`src/rtl/mbgd_pkg.sv`:
```
// mbgd_pkg: shared types and constants for the MBGD mini-batch sequencer.
//   mbgd_state_e  - sequencer FSM state, encoding is visible on the state port
//   MBGD_IDX_W    - default width of sample index / sample count / batch size
//   MBGD_EPOCH_W  - default width of epoch count / epoch counter
//   MBGD_STALL_W  - width of the optional stall counter (MBGD_STALL_CNT_EN)
package mbgd_pkg;

    typedef enum logic [1:0] {
        ST_IDLE   = 2'b00,
        ST_FEED   = 2'b01,
        ST_UPDATE = 2'b10,
        ST_DONE   = 2'b11
    } mbgd_state_e;

    localparam int unsigned MBGD_IDX_W   = 8;
    localparam int unsigned MBGD_EPOCH_W = 8;
    localparam int unsigned MBGD_STALL_W = 16;

endpackage

```
`src/rtl/mbgd_seq_ctrl_iter_cnt.sv`:
```
// mbgd_iter_cnt: iteration counters for the MBGD sequencer.
// Ports:
//   apb_pclk, resetn      - clock, synchronous active-low reset
//   clear                 - zero every counter (legal start)
//   advance_sample        - a sample was transferred
//   close_batch           - the weight update for the closed batch completed
//   cfg_n, cfg_b, cfg_e   - latched samples/epoch, batch size, epoch count
//   sample_idx            - current sample index
//   batch_cnt, epoch_cnt  - batch within epoch, current epoch
//   last_in_batch         - current sample closes the batch
//   end_of_epoch          - current sample is the last of the epoch
//   last_epoch            - current epoch is the final one
module mbgd_iter_cnt
    import mbgd_pkg::*;
#(
    parameter int unsigned IDX_W   = MBGD_IDX_W,
    parameter int unsigned EPOCH_W = MBGD_EPOCH_W
) (
    input  logic               apb_pclk,
    input  logic               resetn,
    input  logic               clear,
    input  logic               advance_sample,
    input  logic               close_batch,
    input  logic [IDX_W-1:0]   cfg_n,
    input  logic [IDX_W-1:0]   cfg_b,
    input  logic [EPOCH_W-1:0] cfg_e,
    output logic [IDX_W-1:0]   sample_idx,
    output logic [IDX_W-1:0]   batch_cnt,
    output logic [EPOCH_W-1:0] epoch_cnt,
    output logic               last_in_batch,
    output logic               end_of_epoch,
    output logic               last_epoch
);

    logic [IDX_W-1:0]   idx_q,   idx_d;
    logic [IDX_W-1:0]   inb_q,   inb_d;
    logic [IDX_W-1:0]   batch_q, batch_d;
    logic [EPOCH_W-1:0] epoch_q, epoch_d;

    assign end_of_epoch  = (idx_q == cfg_n - IDX_W'(1));
    // A short final batch closes at the epoch end, not at B-1.
    assign last_in_batch = (inb_q == cfg_b - IDX_W'(1)) || end_of_epoch;
    assign last_epoch    = (epoch_q == cfg_e - EPOCH_W'(1));

    always_comb begin
        idx_d   = idx_q;
        inb_d   = inb_q;
        batch_d = batch_q;
        epoch_d = epoch_q;
        if (clear) begin
            idx_d   = '0;
            inb_d   = '0;
            batch_d = '0;
            epoch_d = '0;
        end else if (advance_sample) begin
            if (last_in_batch) begin
                inb_d = '0;
            end else begin
                idx_d = idx_q + IDX_W'(1);
                inb_d = inb_q + IDX_W'(1);
            end
        end else if (close_batch) begin
            if (end_of_epoch) begin
                // Final batch of the final epoch: counters freeze for readback.
                if (!last_epoch) begin
                    epoch_d = epoch_q + EPOCH_W'(1);
                    batch_d = '0;
                    idx_d   = '0;
                end
            end else begin
                batch_d = batch_q + IDX_W'(1);
                idx_d   = idx_q + IDX_W'(1);
            end
        end
    end

    always_ff @(posedge apb_pclk) begin
        if (!resetn) begin
            idx_q   <= '0;
            inb_q   <= '0;
            batch_q <= '0;
            epoch_q <= '0;
        end else begin
            idx_q   <= idx_d;
            inb_q   <= inb_d;
            batch_q <= batch_d;
            epoch_q <= epoch_d;
        end
    end

    assign sample_idx = idx_q;
    assign batch_cnt  = batch_q;
    assign epoch_cnt  = epoch_q;

endmodule

```
`src/rtl/mbgd_seq_ctrl.sv`:
```
// mbgd_seq_ctrl: mini-batch sequencer for the MBGD engine.
// Streams sample indices over valid/ready, requests one weight update per
// mini-batch, iterates over epochs and reports its FSM state.
// Ports:
//   apb_pclk, resetn          - clock, synchronous active-low reset
//   start, abort              - run request / cancel from the regfile
//   num_samples, batch_size,
//   num_epochs                - run configuration, latched on start
//   sample_valid/ready/idx    - sample stream handshake
//   last_in_batch             - qualifies sample_valid, closes the batch
//   update_req, update_ack    - weight update handshake
//   busy, done, err, state    - status (err sticky until next legal start)
//   epoch_cnt, batch_cnt      - progress counters
//   stall_cnt                 - only with MBGD_STALL_CNT_EN defined: saturating
//                               count of FEED/!ready and UPDATE/!ack cycles
module mbgd_seq_ctrl
    import mbgd_pkg::*;
#(
    parameter int unsigned IDX_W   = MBGD_IDX_W,
    parameter int unsigned EPOCH_W = MBGD_EPOCH_W
) (
    input  logic               apb_pclk,
    input  logic               resetn,
    input  logic               start,
    input  logic               abort,
    input  logic [IDX_W-1:0]   num_samples,
    input  logic [IDX_W-1:0]   batch_size,
    input  logic [EPOCH_W-1:0] num_epochs,
    output logic               sample_valid,
    input  logic               sample_ready,
    output logic [IDX_W-1:0]   sample_idx,
    output logic               last_in_batch,
    output logic               update_req,
    input  logic               update_ack,
    output logic               busy,
    output logic               done,
    output logic               err,
    output logic [1:0]         state,
    output logic [EPOCH_W-1:0] epoch_cnt,
    output logic [IDX_W-1:0]   batch_cnt
`ifdef MBGD_STALL_CNT_EN
    ,
    output logic [MBGD_STALL_W-1:0] stall_cnt
`endif
);

    mbgd_state_e        state_q, state_d;
    logic               err_q,   err_d;
    logic [IDX_W-1:0]   n_q,     n_d;
    logic [IDX_W-1:0]   b_q,     b_d;
    logic [EPOCH_W-1:0] e_q,     e_d;

    logic cnt_clear;
    logic cnt_adv;
    logic cnt_close;
    logic cnt_last;
    logic cnt_eoe;
    logic cnt_last_ep;
    logic start_go;
    logic cfg_legal;

    // abort beats start in IDLE.
    assign start_go  = (state_q == ST_IDLE) && start && !abort;
    assign cfg_legal = (num_samples != '0) && (batch_size != '0) && (num_epochs != '0);

    always_comb begin
        state_d   = state_q;
        err_d     = err_q;
        n_d       = n_q;
        b_d       = b_q;
        e_d       = e_q;
        cnt_clear = 1'b0;
        cnt_adv   = 1'b0;
        cnt_close = 1'b0;
        case (state_q)
            ST_IDLE: begin
                if (start_go) begin
                    n_d = num_samples;
                    b_d = batch_size;
                    e_d = num_epochs;
                    if (cfg_legal) begin
                        err_d     = 1'b0;
                        cnt_clear = 1'b1;
                        state_d   = ST_FEED;
                    end else begin
                        err_d = 1'b1;
                    end
                end
            end
            ST_FEED: begin
                if (abort) begin
                    state_d = ST_IDLE;
                end else if (sample_ready) begin
                    cnt_adv = 1'b1;
                    if (cnt_last) state_d = ST_UPDATE;
                end
            end
            ST_UPDATE: begin
                if (abort) begin
                    state_d = ST_IDLE;
                end else if (update_ack) begin
                    cnt_close = 1'b1;
                    state_d   = (cnt_eoe && cnt_last_ep) ? ST_DONE : ST_FEED;
                end
            end
            ST_DONE: state_d = ST_IDLE;
            default: state_d = ST_IDLE;
        endcase
    end

    always_ff @(posedge apb_pclk) begin
        if (!resetn) begin
            state_q <= ST_IDLE;
            err_q   <= 1'b0;
            n_q     <= '0;
            b_q     <= '0;
            e_q     <= '0;
        end else begin
            state_q <= state_d;
            err_q   <= err_d;
            n_q     <= n_d;
            b_q     <= b_d;
            e_q     <= e_d;
        end
    end

    mbgd_iter_cnt #(
        .IDX_W   (IDX_W),
        .EPOCH_W (EPOCH_W)
    ) u_iter_cnt (
        .apb_pclk       (apb_pclk),
        .resetn         (resetn),
        .clear          (cnt_clear),
        .advance_sample (cnt_adv),
        .close_batch    (cnt_close),
        .cfg_n          (n_q),
        .cfg_b          (b_q),
        .cfg_e          (e_q),
        .sample_idx     (sample_idx),
        .batch_cnt      (batch_cnt),
        .epoch_cnt      (epoch_cnt),
        .last_in_batch  (cnt_last),
        .end_of_epoch   (cnt_eoe),
        .last_epoch     (cnt_last_ep)
    );

    assign sample_valid  = (state_q == ST_FEED);
    assign last_in_batch = sample_valid && cnt_last;
    assign update_req    = (state_q == ST_UPDATE);
    assign busy          = sample_valid || update_req;
    assign done          = (state_q == ST_DONE);
    assign err           = err_q;
    assign state         = state_q;

`ifdef MBGD_STALL_CNT_EN
    logic [MBGD_STALL_W-1:0] stall_q, stall_d;

    always_comb begin
        stall_d = stall_q;
        if (start_go && cfg_legal) begin
            stall_d = '0;
        end else if (((state_q == ST_FEED) && !sample_ready) ||
                     ((state_q == ST_UPDATE) && !update_ack)) begin
            if (stall_q != '1) stall_d = stall_q + MBGD_STALL_W'(1);
        end
    end

    always_ff @(posedge apb_pclk) begin
        if (!resetn) stall_q <= '0;
        else         stall_q <= stall_d;
    end

    assign stall_cnt = stall_q;
`endif

endmodule

```
`config.mk`:
```
export PLATFORM = ihp-sg13g2
export DESIGN_NAME = mbgd_seq_ctrl
export DESIGN_NICKNAME = d
export VERILOG_FILES = /design/src/rtl/mbgd_pkg.sv /design/src/rtl/mbgd_seq_ctrl_iter_cnt.sv /design/src/rtl/mbgd_seq_ctrl.sv
export SDC_FILE = /design/constraint.sdc
export NUM_CORES = 1
export LEC_CHECK = 0
export BUFFER_PORTS_ARGS = -buffer_cell sg13g2_buf_2
export CAP_MARGIN = 10
export CORE_AREA = 17 17 127 130
export DETAILED_ROUTE_END_ITERATION = 16
export DIE_AREA = 0 0 144 147
export GPL_TIMING_DRIVEN = 0
export PLACE_DENSITY = 0.81
export SETUP_SLACK_MARGIN = 0.05
export SLEW_MARGIN = 20
export SYNTH_ARGS = -nofsm -noshare
export SYNTH_HDL_FRONTEND = slang
export SYNTH_SLANG_ARGS = --single-unit
export TNS_END_PERCENT = 50
```
`constraint.sdc`:
```
create_clock -name apb_pclk -period 2.39 [get_ports apb_pclk]
set_clock_uncertainty 0.2 [all_clocks]
set_input_delay 0.478 -clock apb_pclk [delete_from_list [all_inputs] [get_ports apb_pclk]]
set_output_delay 0.478 -clock apb_pclk [all_outputs]
set_load 0.05 [all_outputs]
```
; ---- Yosys cells after proc, flatten, opt, wreduce, memory -nomap -nowiden
; Index checks and enable logic that the tools add are counted.
; W data, S select, Z words.
[classes]
n_addsub = 7
n_mul = 0
div = 0
order_cmp = 0
eq_ne = 14
n_shift = 0
mux = 26
n_bitwise = 3
reduce_logical = 20
[op_table]
columns = op, n
row1 = $mux W8, 7
row2 = $add A8 B1 Y8 const B, 4
row3 = $eq A8 B8 Y1, 3
row4 = $reduce_bool A8 Y1, 3
row5 = $sub A8 B1 Y8 const B, 3
row6 = $mux W2, 8
row7 = $mux W1, 10
row8 = $ne A3 B2 Y1 const B, 3
row9 = $ne A2 B2 Y1 const B, 4
row10 = $pmux W2 S4, 1
row11 = $logic_and A1 B1 Y1, 6
row12 = $reduce_and A3 Y1, 2
row13 = $reduce_and A5 Y1, 1
row14 = $eq A2 B2 Y1 const B, 2
row15 = $reduce_and A4 Y1, 1
row16 = $ne A3 B3 Y1 const B, 1
row17 = $not A1 Y1, 3
row18 = $eq A2 B1 Y1 const B, 1
row19 = $logic_not A2 Y1, 1
row20 = $logic_or A1 B1 Y1, 2
row21 = $reduce_and A2 Y1, 1
row22 = $reduce_bool A2 Y1, 1
row23 = $reduce_or A2 Y1, 1
row24 = $logic_not A1 Y1, 1
[word_totals]
regBits = 59
latchBits = 0
ram_bits = 0
romBits = 0
inputBits = 30
output_inout_bits = 32
word_cells = 79
mem_count = 0

; ---- Depth between registers and ports, before layout
; Gate-level depths: netlist of run 1.
[depth]
ltp_word = 7
ltp_mapped = 12
depth_no_buf = 8

; ---- Cells and area by module
; A second synthesis of run 1 with hierarchy kept.
[hier_totals]
cells_unflattened = 452
area_unflattened_um2 = 7086.9
[modules_own_cells]
columns = mod, n_inst, cells_each, area_per_inst_um2, seq_area_each_um2
row1 = mbgd_iter_cnt, 1, 334, 4633.8, 1567.6
row2 = mbgd_seq_ctrl, 1, 118, 2453.1, 1322.7

; ---- Worst setup path before layout of run 1
; No wires, ideal clock.
[synth_timing]
path_type = register to register
from = reg state_q[1], in the netlist state[1]
to = reg u_iter_cnt.epoch_q[2], in the netlist u_iter_cnt.epoch_cnt[2]
setup_time_ns = 0.117
arrival_time_ns = 1.752
required_ns = 2.073
slack_ns = 0.321
path_stages_with_launch = 8
n_path_buf = 0
period_less_slack_ns = 2.069
cell_sequence = dfrbpq_1 -> nor2b_1 -> nor2b_1 -> nand2_1 -> a21oi_1 -> nand4_1 -> xnor2_1 -> and2_1
[synth_via]
elab_cells_between_ends = 12
cone_classes = 2 x eq/ne / 4 x mux / 1 x bitwise / 5 x reduce/logical
[synth_rtl]
columns = element, line_no
row1 = start: declaration, mbgd_seq_ctrl.sv:47  ; mbgd_state_e state_q, state_d;
row2 = start signal: assignment, mbgd_seq_ctrl.sv:119  ; state_q <= state_d;
row3 = $eq A2 B2 Y1, -
row4 = named net update_req, mbgd_seq_ctrl.sv:33  ; output logic update_req,
row5 = $mux W1, mbgd_seq_ctrl.sv:75  ; case (state_q)
row6 = $reduce_and A4 Y1 (no line), -
row7 = end signal: assignment, mbgd_seq_ctrl_iter_cnt.sv:87  ; epoch_q <= epoch_d;
row8 = end: declaration, mbgd_seq_ctrl_iter_cnt.sv:38  ; logic [EPOCH_W-1:0] epoch_q, epoch_d;
; The timed path passes the listed nets, and every way through them passes these cells.
; A chain may end at the register's enable or synchronous reset.

; ---- Final worst setup path of run 1
[layout_timing]
from = reg n_q[0]
to = out last_in_batch
[layout_via]
elab_chain_cells = 4
[layout_rtl]
columns = element, line_no
row1 = start: declaration, mbgd_seq_ctrl.sv:49  ; logic [IDX_W-1:0] n_q, n_d;
row2 = start signal: assignment, mbgd_seq_ctrl.sv:121  ; n_q <= n_d;
row3 = $sub A8 B1 Y8, mbgd_seq_ctrl_iter_cnt.sv:40  ; assign end_of_epoch = (idx_q == cfg_n - IDX_W'(1));
row4 = $eq A8 B8 Y1, mbgd_seq_ctrl_iter_cnt.sv:40
row5 = $logic_or A1 B1 Y1, mbgd_seq_ctrl_iter_cnt.sv:42  ; assign last_in_batch = (inb_q == cfg_b - IDX_W'(1)) || end_of_epoch;
row6 = $logic_and A1 B1 Y1, mbgd_seq_ctrl.sv:148  ; assign last_in_batch = sample_valid && cnt_last;
row7 = end: declaration, mbgd_seq_ctrl.sv:32  ; output logic last_in_batch,
; Every way passes these cells.

==> results of run 1 <==
==> cell type report <==
| cell class | count | area share (%) |
|---|---|---|
| plain buffers | 26 | 3.21 |
| inverters | 19 | 1.23 |
| clock inverters | 5 | 0.323 |
| flip-flops and latches | 59 | 34.4 |
| repair buffers | 84 | 8.83 |
| clock buffers | 17 | 4.65 |
| tie cells | 59 | 5.08 |
| multi-input cells | 323 | 42.3 |
==> per-layer routing <==
metal / part of all wire, % / up-vias
Metal1: - / 1781
Metal2: 55 / 1476
Metal3: 40 / 113
Metal4: 5.6 / 0
Metal5: 0 / -
==> through the flow <==
stage | utilization, % | TNS, ns | worst slack (ns) | instances
floorplan | - | 0 | 0.321 | 488
global placement | 65.0 | -0.0796 | -0.0172 | 548
detailed placement | 65.7 | -1.77 | -0.244 | 559
CTS | 69.6 | 0 | 0.000233 | 584
global route | 70.3 | -0.0803 | -0.0803 | 592
finish | 70.3 | 0 | 0.00969 | 592
==> repair_timing <==
action                                  4_1_cts  5_1_grt
endpoints found under the setup margin       16        8
setup buffers                                 3       10
gates resized for setup                       8        4
pin swaps                                     3        4
cloned                                        0        0
==> power groups by stage <==
stage	sequential (mW)	clock (mW)	combinational, mW
2_1_floorplan	1.39	0	0.149
3_5_place_dp	1.39	0	0.212
5_1_grt	1.38	0.861	0.240
4_1_cts	1.38	0.814	0.213
6_report	1.38	0.800	0.219
3_3_place_gp	1.39	0	0.197
==> synthesized netlist by cell type (all sizes together) <==
cell	instances	area, sq um
nand2	36	265
xor2	10	145
xnor2	23	334
nand3b	5	63.5
a21o	10	127
a21oi	20	181
nor2	24	174
nand4	11	120
and2	48	435
inv	19	103
and3	7	88.9
nor2b	11	99.8
a221oi	5	72.6
or2	3	29.0
a22oi	7	75.9
dfrbpq	59	2890
nand3	15	136
buf	28	269
or3	3	39.9
nand2b	4	36.3
mux2	35	648
nor4	13	174
or4	2	29.0
nor3	17	161
tiehi	1	7.26
o21ai	14	127
==> worst max path at each step <==
stage	start	endpoint	slack, ns	depth (start not counted)
floorplan	state[1]	u_iter_cnt.epoch_cnt[2]	0.32	7
global placement	n_q[1]	u_iter_cnt.sample_idx[6]	-0.02	11
detailed placement	n_q[1]	u_iter_cnt.sample_idx[6]	-0.24	12
CTS	n_q[0]	last_in_batch	0.0002	11
global route	n_q[0]	last_in_batch	-0.08	10
finish	n_q[0]	last_in_batch	0.01	10
==> sequential cells by signal, summed over array words and instances, names as in the netlist <==
| signal | count |
|---|---|
| u_iter_cnt.batch_cnt | 8 |
| b_q | 8 |
| n_q | 8 |
| e_q | 8 |
| state | 2 |
| u_iter_cnt.epoch_cnt | 8 |
| u_iter_cnt.inb_q | 8 |
| u_iter_cnt.sample_idx | 8 |
| err | 1 |
==> cell families after synthesis <==
kind of cell           count (synthesis)
AO/OA/AOI/OAI                         56
XOR/XNOR                              33
buffers and inverters                 47
flip-flops                            59
multiplexers                          35
other                                  1
AND/OR/NAND/NOR                      199
==> worst max-delay path, cell delays in order (launching register included) <==
cell      delay, ns
dfrbpq_2       0.19
or4_1          0.21
buf_4          0.09
nor3_2         0.13
mux2_2         0.22
nand2_1        0.05
nand3_1        0.12
buf_8          0.11
nand2_2        0.05
and2_1         0.12
buf_8          0.10
==> flow_metrics.py, run 1 <==
metrics = {
    "detailed_routing": {
        "viasPerCell": 5.69,
        "drtIter0Drc": 322,
        "metal3_length_microns": 5420,
        "via_count": 3370,
        "wl_metal2_microns": 7410,
        "wl_per_cell_microns": 22.9,
        "dr.pass1.iters": 4,
        "ant_nets": 0,
        "drt_wl_total_microns": 13600,
        "drc": 0,
        "wl_metal4_microns": 758,
    },
    "flow_run": {
        "cap_violations": 0,
    },
    "layout": {
        "layout_commonest_cell": "buf_2",
        "drive_above_1_share_pct": 18.1,
        "nNetsFinal": 619,
        "seq_area_sq_um": 2900,
        "fin_area_sq_um": 8430,
        "fill_cells": 585,
        "area.growth.synth_to_final_pct": 23.3,
        "layout_common_cells": "63 x buf_2, 59 x tiehi, 56 x dfrbpq_1",
        "n_antenna_cell": 0,
        "multi_input_area_sq_um": 3570,
    },
    "global_routing": {
        "antenna_found_initial": 0,
        "grtUsagemetal4_pct": 0.509,
        "grt_use_total_pct": 9.06,
        "grt_pass1_vias": 3328,
        "busiest_layer": "Metal2",
        "grt_pass1_wl_microns": 21500,
        "grt.metal2_usage_pct": 24.8,
        "grt_start_max_net_pins": 17,
        "overflow": 0,
        "globalRoutemetal3Util_pct": 12.7,
    },
    "worst_setup_path": {
        "worst_r2r_endpoint": "u_iter_cnt.sample_idx[6]",
        "crit_type": "reg2out",
        "arrival_ns": 1.70,
        "r2r_start": "n_q[0]",
        "reg2reg_depth": 14,
        "r2r_slack_ns": 0.14,
        "crit_required_ns": 1.71,
        "cp_max_fo": 4,
        "cp-start-kind": "flop",
        "end_kind": "output pin",
    },
    "status": {
        "status": "finished, violations left",
        "violations": "fanout limit",
    },
    "synthesis": {
        "synth_compound_area_share_pct": 8.55,
        "synthCells": 430,
        "ys_warn_count": 1,
        "avgSynthCellArea_sq_um": 15.9,
        "synthMuxAreaShare_pct": 9.48,
        "synth-simple-area-share_pct": 27.1,
        "ys_ff_latch": 59,
        "syn_area_sq_um": 6830,
        "synth_comb_area_leader": "simple AND/OR/NAND/NOR gates",
        "synth_xor_area_share_pct": 7.01,
        "yosysUniqueCellTypes": 35,
        "ys_seq_area_share_pct": 42.3,
    },
    "pwr": {
        "p_total_mw": 2.40,
        "p_leak_nw": 271,
        "p_sw_mw": 0.416,
        "powerDensity_nw_per_um2": 284,
        "p_int_mw": 1.98,
        "swShare_pct": 17.4,
        "p_seq_share_pct": 57.5,
        "clockPowerShare_pct": 33.4,
        "p_comb_share_pct": 9.1,
        "ir_drop_mv": 5.35,
    },
    "die": {
        "num_rows": 29,
        "initial_core_util_pct": 57.0,
        "n_tap_cell": 0,
        "die_y_microns": 147,
        "core_area_sq_um": 12000,
        "io_pins": 62,
        "die_w_microns": 144,
        "die_area_sq_um": 21200,
    },
    "sta": {
        "whs_ns": 0.0896,
        "min_period_ns": 2.38,
        "maxSlewViolCount": 0,
        "setup_viol": 0,
        "tightest_slew_ns": 0.291,
        "period_share_pct": 99.6,
        "rsz0062_at_grt": "true",
        "finalHoldViolations": 0,
        "relSlewSlack_pct": 88.4,
        "drv_fanout": 1,
        "fmax_mhz": 420,
    },
    "clocking": {
        "cts_buffer_depth": 2,
        "clock_latency_ns": 0.34,
        "clockRootBuffer": "buf_4",
        "path_clk_slew_ns": 0.03,
        "cts.hold.buffers_added": 0,
        "cts_tree": "built",
        "clock-sinks": 59,
        "numCtsBuffers": 17,
        "cts_max_level": 4,
    },
    "min_path": {
        "min_to": "err",
        "holdCritStartpoint": "err",
        "hold_depth": 2,
        "hp-class": "reg2reg",
    },
    "placement": {
        "hpwl_microns": 10800,
        "io_buffer_count": 60,
        "gp_congestion": 0.509,
        "place_area_sq_um": 7880,
    },
}
Note: power is estimated with default switching activity, not from simulation.
==> inputs of run 2 (changes only) <==
--- a/config.mk
+++ b/config.mk
@@ -12,7 +12,6 @@
 export DIE_AREA = 0 0 144 147
 export GPL_TIMING_DRIVEN = 0
 export PLACE_DENSITY = 0.81
-export SETUP_SLACK_MARGIN = 0.05
 export SLEW_MARGIN = 20
 export SYNTH_ARGS = -nofsm -noshare
 export SYNTH_HDL_FRONTEND = slang
==> run 2 against run 1 <==
Compared with the run above: the flow still finishes with violations (fanout limit); core utilization is 0.060 points lower; sequential power hardly changed; power hardly changed; critical endpoint unchanged; highest routed layer unchanged.
==> flow_metrics.py, run 2 (synthesis results as in run 1) <==
metrics = {
    "layout": {
        "fin_area_sq_um": 8420,
        "final_util_pct": 70.2,
        "fill_cells": 588,
        "multi_input_area_sq_um": 3570,
        "nNetsFinal": 619,
        "seq_area_sq_um": 2900,
        "instances_no_fill": 592,
        "drive_above_1_share_pct": 17.9,
        "n_antenna_cell": 0,
        "layout_commonest_cell": "buf_2",
        "layout_common_cells": "63 x buf_2, 59 x tiehi, 56 x dfrbpq_1",
        "area.growth.synth_to_final_pct": 23.2,
    },
    "min_path": {
        "hp-class": "reg2reg",
        "min_to": "err",
        "hold_depth": 2,
        "holdCritStartpoint": "err",
    },
    "sta": {
        "whs_ns": 0.0896,
        "period_share_pct": 99.7,
        "fmax_mhz": 419,
        "rsz0062_at_grt": "true",
        "maxSlewViolCount": 0,
        "finalSetupTns_ns": 0,
        "setup_viol": 0,
        "finalHoldViolations": 0,
        "relSlewSlack_pct": 88.7,
        "drv_fanout": 1,
        "tightest_slew_ns": 0.284,
        "finalWorstSetupSlack_ns": 0.00599,
        "min_period_ns": 2.38,
    },
    "detailed_routing": {
        "via_count": 3409,
        "viasPerCell": 5.76,
        "drt_wl_total_microns": 13600,
        "dr.pass1.iters": 4,
        "ant_nets": 0,
        "drc": 0,
        "drtIter0Drc": 312,
        "wl_per_cell_microns": 23.0,
    },
    "worst_setup_path": {
        "cp_max_fo": 4,
        "crit_buf_inv": 3,
        "reg2reg_depth": 14,
        "crit_required_ns": 1.71,
        "cp-start-kind": "flop",
        "cp_slowest_stage_delay_ns": 0.22,
        "arrival_ns": 1.71,
        "worst_r2r_endpoint": "u_iter_cnt.sample_idx[6]",
        "crit_chain": "or4_1 > buf_4 > nor3_2 > mux2_2 > nand2_1 > nand3_1 > buf_8 > nand2_2 > and2_1 > buf_8",
        "cpMostUsedCell": "buf_8",
        "crit_family": "simple AND/OR/NAND/NOR gates",
        "end_kind": "output pin",
        "slowest_stage": "mux2_2",
        "r2r_start": "n_q[0]",
        "r2r_slack_ns": 0.12,
        "crit_type": "reg2out",
    },
    "clocking": {
        "cts_buffer_depth": 2,
        "cts_tree": "built",
        "clock-sinks": 59,
        "clock_latency_ns": 0.34,
        "cts_max_level": 4,
        "cts.hold.buffers_added": 0,
        "clockRootBuffer": "buf_4",
        "numCtsBuffers": 17,
        "path_clk_slew_ns": 0.03,
    },
    "global_routing": {
        "grt_start_max_net_pins": 17,
        "overflow": 0,
        "grt_pass1_vias": 3328,
        "grt_use_total_pct": 9.06,
        "grt_pass1_wl_microns": 21500,
        "antenna_found_initial": 0,
    },
    "pwr": {
        "p_comb_share_pct": 9.1,
        "swShare_pct": 17.4,
        "p_total_mw": 2.40,
        "ir_drop_mv": 5.32,
        "p_sw_mw": 0.417,
        "clockPowerShare_pct": 33.4,
        "p_seq_share_pct": 57.5,
        "p_leak_nw": 271,
        "powerDensity_nw_per_um2": 285,
        "p_int_mw": 1.98,
    },
    "die": {
        "die_y_microns": 147,
        "die_w_microns": 144,
        "initial_core_util_pct": 57.0,
        "io_pins": 62,
        "die_area_sq_um": 21200,
        "n_tap_cell": 0,
        "num_rows": 29,
        "core_area_sq_um": 12000,
    },
    "placement": {
        "hpwl_microns": 10800,
        "place_area_sq_um": 7880,
        "pre_cts_slack_ns": -0.244,
        "dp.cells": 559,
        "gp_congestion": 0.509,
        "io_buffer_count": 60,
    },
    "flow_run": {
        "cap_violations": 0,
    },
    "status": {
        "status": "finished, violations left",
        "violations": "fanout limit",
    },
}
[run 2: layout make-up]
class,instances,area share [%]
clock inverters,5,0.323
clock buffers,17,4.65
tie cells,59,5.09
multi-input cells,323,42.4
plain buffers,26,3.21
flip-flops and latches,59,34.4
inverters,19,1.23
repair buffers,84,8.75
[run 2: what timing repair did]
item                       in CTS  in global routing
pin swaps                       3                  4
gates resized for setup         8                  2
setup endpoints to repair      11                  7
setup buffers                   3                 10
[run 2: metal layers]
metal / wire length, microns / share of wire, % / GRT usage, %
Metal3: 5440 / 40 / 12.7
Metal2: 7430 / 55 / 24.8
Metal5: 0 / 0 / 0
Metal4: 723 / 5.3 / 0.509
[run 2: worst max path at each step]
stage	from	end	slack (ns)	cells past startpoint
after floorplan	state[1]	u_iter_cnt.epoch_cnt[2]	0.32	7
after global placement	n_q[1]	u_iter_cnt.sample_idx[6]	-0.02	11
after detailed placement	n_q[1]	u_iter_cnt.sample_idx[6]	-0.24	12
after CTS	n_q[0]	last_in_batch	0.0002	11
after global routing	n_q[0]	last_in_batch	-0.08	10
final	n_q[0]	last_in_batch	0.006	10
[run 2: power by group through the flow]
stage / clock network (mW) / registers, mW / logic, mW
finish: 0.800 / 1.38 / 0.219
global placement: 0 / 1.39 / 0.197
CTS: 0.814 / 1.38 / 0.213
floorplan: 0 / 1.39 / 0.149
global route: 0.861 / 1.38 / 0.240
detailed placement: 0 / 1.39 / 0.212
[run 2: tightest hold or removal path: cells and delay by family (launching register included)]
family                 cells  cell delay (ns)
AO/OA/AOI/OAI              1             0.05
flip-flops                 1             0.17
buffers and inverters      1             0.03
==> inputs of run 3 (changes only) <==
--- a/config.mk
+++ b/config.mk
@@ -7,9 +7,9 @@
 export LEC_CHECK = 0
 export BUFFER_PORTS_ARGS = -buffer_cell sg13g2_buf_2
 export CAP_MARGIN = 10
-export CORE_AREA = 17 17 127 130
+export CORE_AREA = 20 20 130 133
 export DETAILED_ROUTE_END_ITERATION = 16
-export DIE_AREA = 0 0 144 147
+export DIE_AREA = 0 0 150 153
 export GPL_TIMING_DRIVEN = 0
 export PLACE_DENSITY = 0.81
 export SLEW_MARGIN = 20
==> run 3 against run 2 <==
Compared with the run above: the flow still finishes with violations (fanout limit); sequential share of layout area down 0.29 points; sequential cell count is the same; critical path depth did not move; register-to-register slack about the same; clock-buffer cell count unchanged; clock power hardly changed; worst setup slack about the same; power up 0.13%; first-iteration DRC count shrank 23%; hold slack is essentially flat; fmax about the same; critical endpoint unchanged.
==> flow_metrics.py, run 3 (synthesis results as in run 1) <==
metrics = {
    "status": {
        "status": "finished, violations left",
        "violations": "fanout limit",
    },
    "global_routing": {
        "grt_use_total_pct": 8.36,
        "antenna_found_initial": 0,
        "grt_start_max_net_pins": 17,
        "grt_pass1_vias": 3242,
        "grt_pass1_wl_microns": 21500,
        "overflow": 0,
    },
    "die": {
        "n_tap_cell": 0,
        "initial_core_util_pct": 57.0,
        "io_pins": 62,
        "die_w_microns": 150,
        "die_y_microns": 153,
        "num_rows": 29,
        "die_area_sq_um": 23000,
        "core_area_sq_um": 12000,
    },
    "sta": {
        "rsz0062_at_grt": "true",
        "setup_viol": 0,
        "min_period_ns": 2.38,
        "drv_fanout": 1,
        "whs_ns": 0.0898,
        "relSlewSlack_pct": 89.1,
        "maxSlewViolCount": 0,
        "fmax_mhz": 419,
        "finalHoldViolations": 0,
        "tightest_slew_ns": 0.274,
        "period_share_pct": 99.8,
    },
    "clocking": {
        "clockRootBuffer": "buf_4",
        "clock-sinks": 59,
        "cts.hold.buffers_added": 0,
        "path_clk_slew_ns": 0.03,
        "numCtsBuffers": 17,
        "cts_buffer_depth": 2,
        "cts_max_level": 4,
        "clock_latency_ns": 0.33,
        "cts_tree": "built",
    },
    "layout": {
        "multi_input_area_sq_um": 3570,
        "layout_common_cells": "63 x buf_2, 59 x tiehi, 56 x dfrbpq_1",
        "seq_area_sq_um": 2900,
        "nNetsFinal": 625,
        "layout_commonest_cell": "buf_2",
        "fill_cells": 558,
        "area.growth.synth_to_final_pct": 24.3,
        "drive_above_1_share_pct": 18.1,
        "n_antenna_cell": 0,
    },
    "detailed_routing": {
        "drc": 0,
        "ant_nets": 0,
        "via_count": 3402,
        "dr.pass1.iters": 4,
        "drtIter0Drc": 239,
        "drt_wl_total_microns": 13800,
        "wl_per_cell_microns": 23.1,
        "viasPerCell": 5.69,
    },
    "pwr": {
        "powerDensity_nw_per_um2": 283,
        "p_total_mw": 2.40,
        "p_leak_nw": 274,
        "ir_drop_mv": 2.78,
    },
    "worst_setup_path": {
        "crit_type": "reg2out",
        "crit_required_ns": 1.71,
        "end_kind": "output pin",
        "arrival_ns": 1.71,
        "cp-start-kind": "flop",
        "cp_max_fo": 4,
    },
    "placement": {
        "hpwl_microns": 10900,
        "io_buffer_count": 60,
        "gp_congestion": 0.516,
    },
    "flow_run": {
        "cap_violations": 0,
    },
    "min_path": {
        "hp-class": "reg2reg",
    },
}
==> run 3: changes by cell type in the layout (fill, tap and decap cells not counted) <==
cell     delta
buf_1       +5
buf_4       -1
buf_8       +2
nand2_1     -1
nand2_2     +1
==> run 3: cell type report <==
type / count / area share [%]
buffer: 28 / 3.48
sequential: 59 / 34.1
tie: 59 / 5.04
multi-input combinational: 323 / 42.0
inverter: 19 / 1.22
clock inverter: 5 / 0.320
clock buffer: 17 / 4.61
timing repair buffer: 88 / 9.19
==> run 3: final timing paths <==
path         startpoint                  endpoint  slack [ns]  depth (start not counted)
max reg2reg      n_q[0]  u_iter_cnt.sample_idx[1]        0.11                         13
min                 err                       err        0.09                          2
min reg2reg         err                       err        0.09                          2
max              n_q[0]             last_in_batch       0.006                         10
==> run 3: where the power goes <==
part / internal, mW / switching (mW) / total [mW]
logic: 0.109 / 0.116 / 0.225
registers: 1.37 / 0.0131 / 1.38
clock network: 0.509 / 0.288 / 0.798
==> run 3: per-layer routing <==
metal	share of wire [%]	wire length, microns	up-vias	GRT usage (%)
Metal5	0	0	-	0
Metal1	-	-	1798	-
Metal2	55	7650	1484	22.4
Metal4	5.1	705	0	0.217
Metal3	39	5450	120	12.0
==> run 3: what timing repair did <==
item	CTS	global route
pin swaps	3	5
cloned	0	0
setup buffers	3	14
endpoints found under the setup margin	10	8
gates resized for setup	8	7
==> run 3: stage by stage <==
step                      setup TNS [ns]  utilization [%]  worst slack [ns]  instance area (sq um)  instances
after floorplan                        0                -             0.321                   7250        488
after global placement           -0.0537             65.0           -0.0142                   7800        548
after detailed placement           -1.69             65.7            -0.237                   7880        559
after CTS                              0             69.6            0.0136                   8350        584
after global routing             -0.0951             70.8           -0.0951                   8490        598
final                                  0             70.8           0.00593                   8490        598
==> run 3: worst max-delay path: stages, from the launching register on <==
cell and delay [ns]:
dfrbpq_2 0.20, or4_1 0.24, buf_8 0.10, nor3_2 0.12, mux2_2 0.22, nand2_2 0.04, nand3_1 0.11, buf_8 0.11
nand2_2 0.04, and2_1 0.11, buf_8 0.09
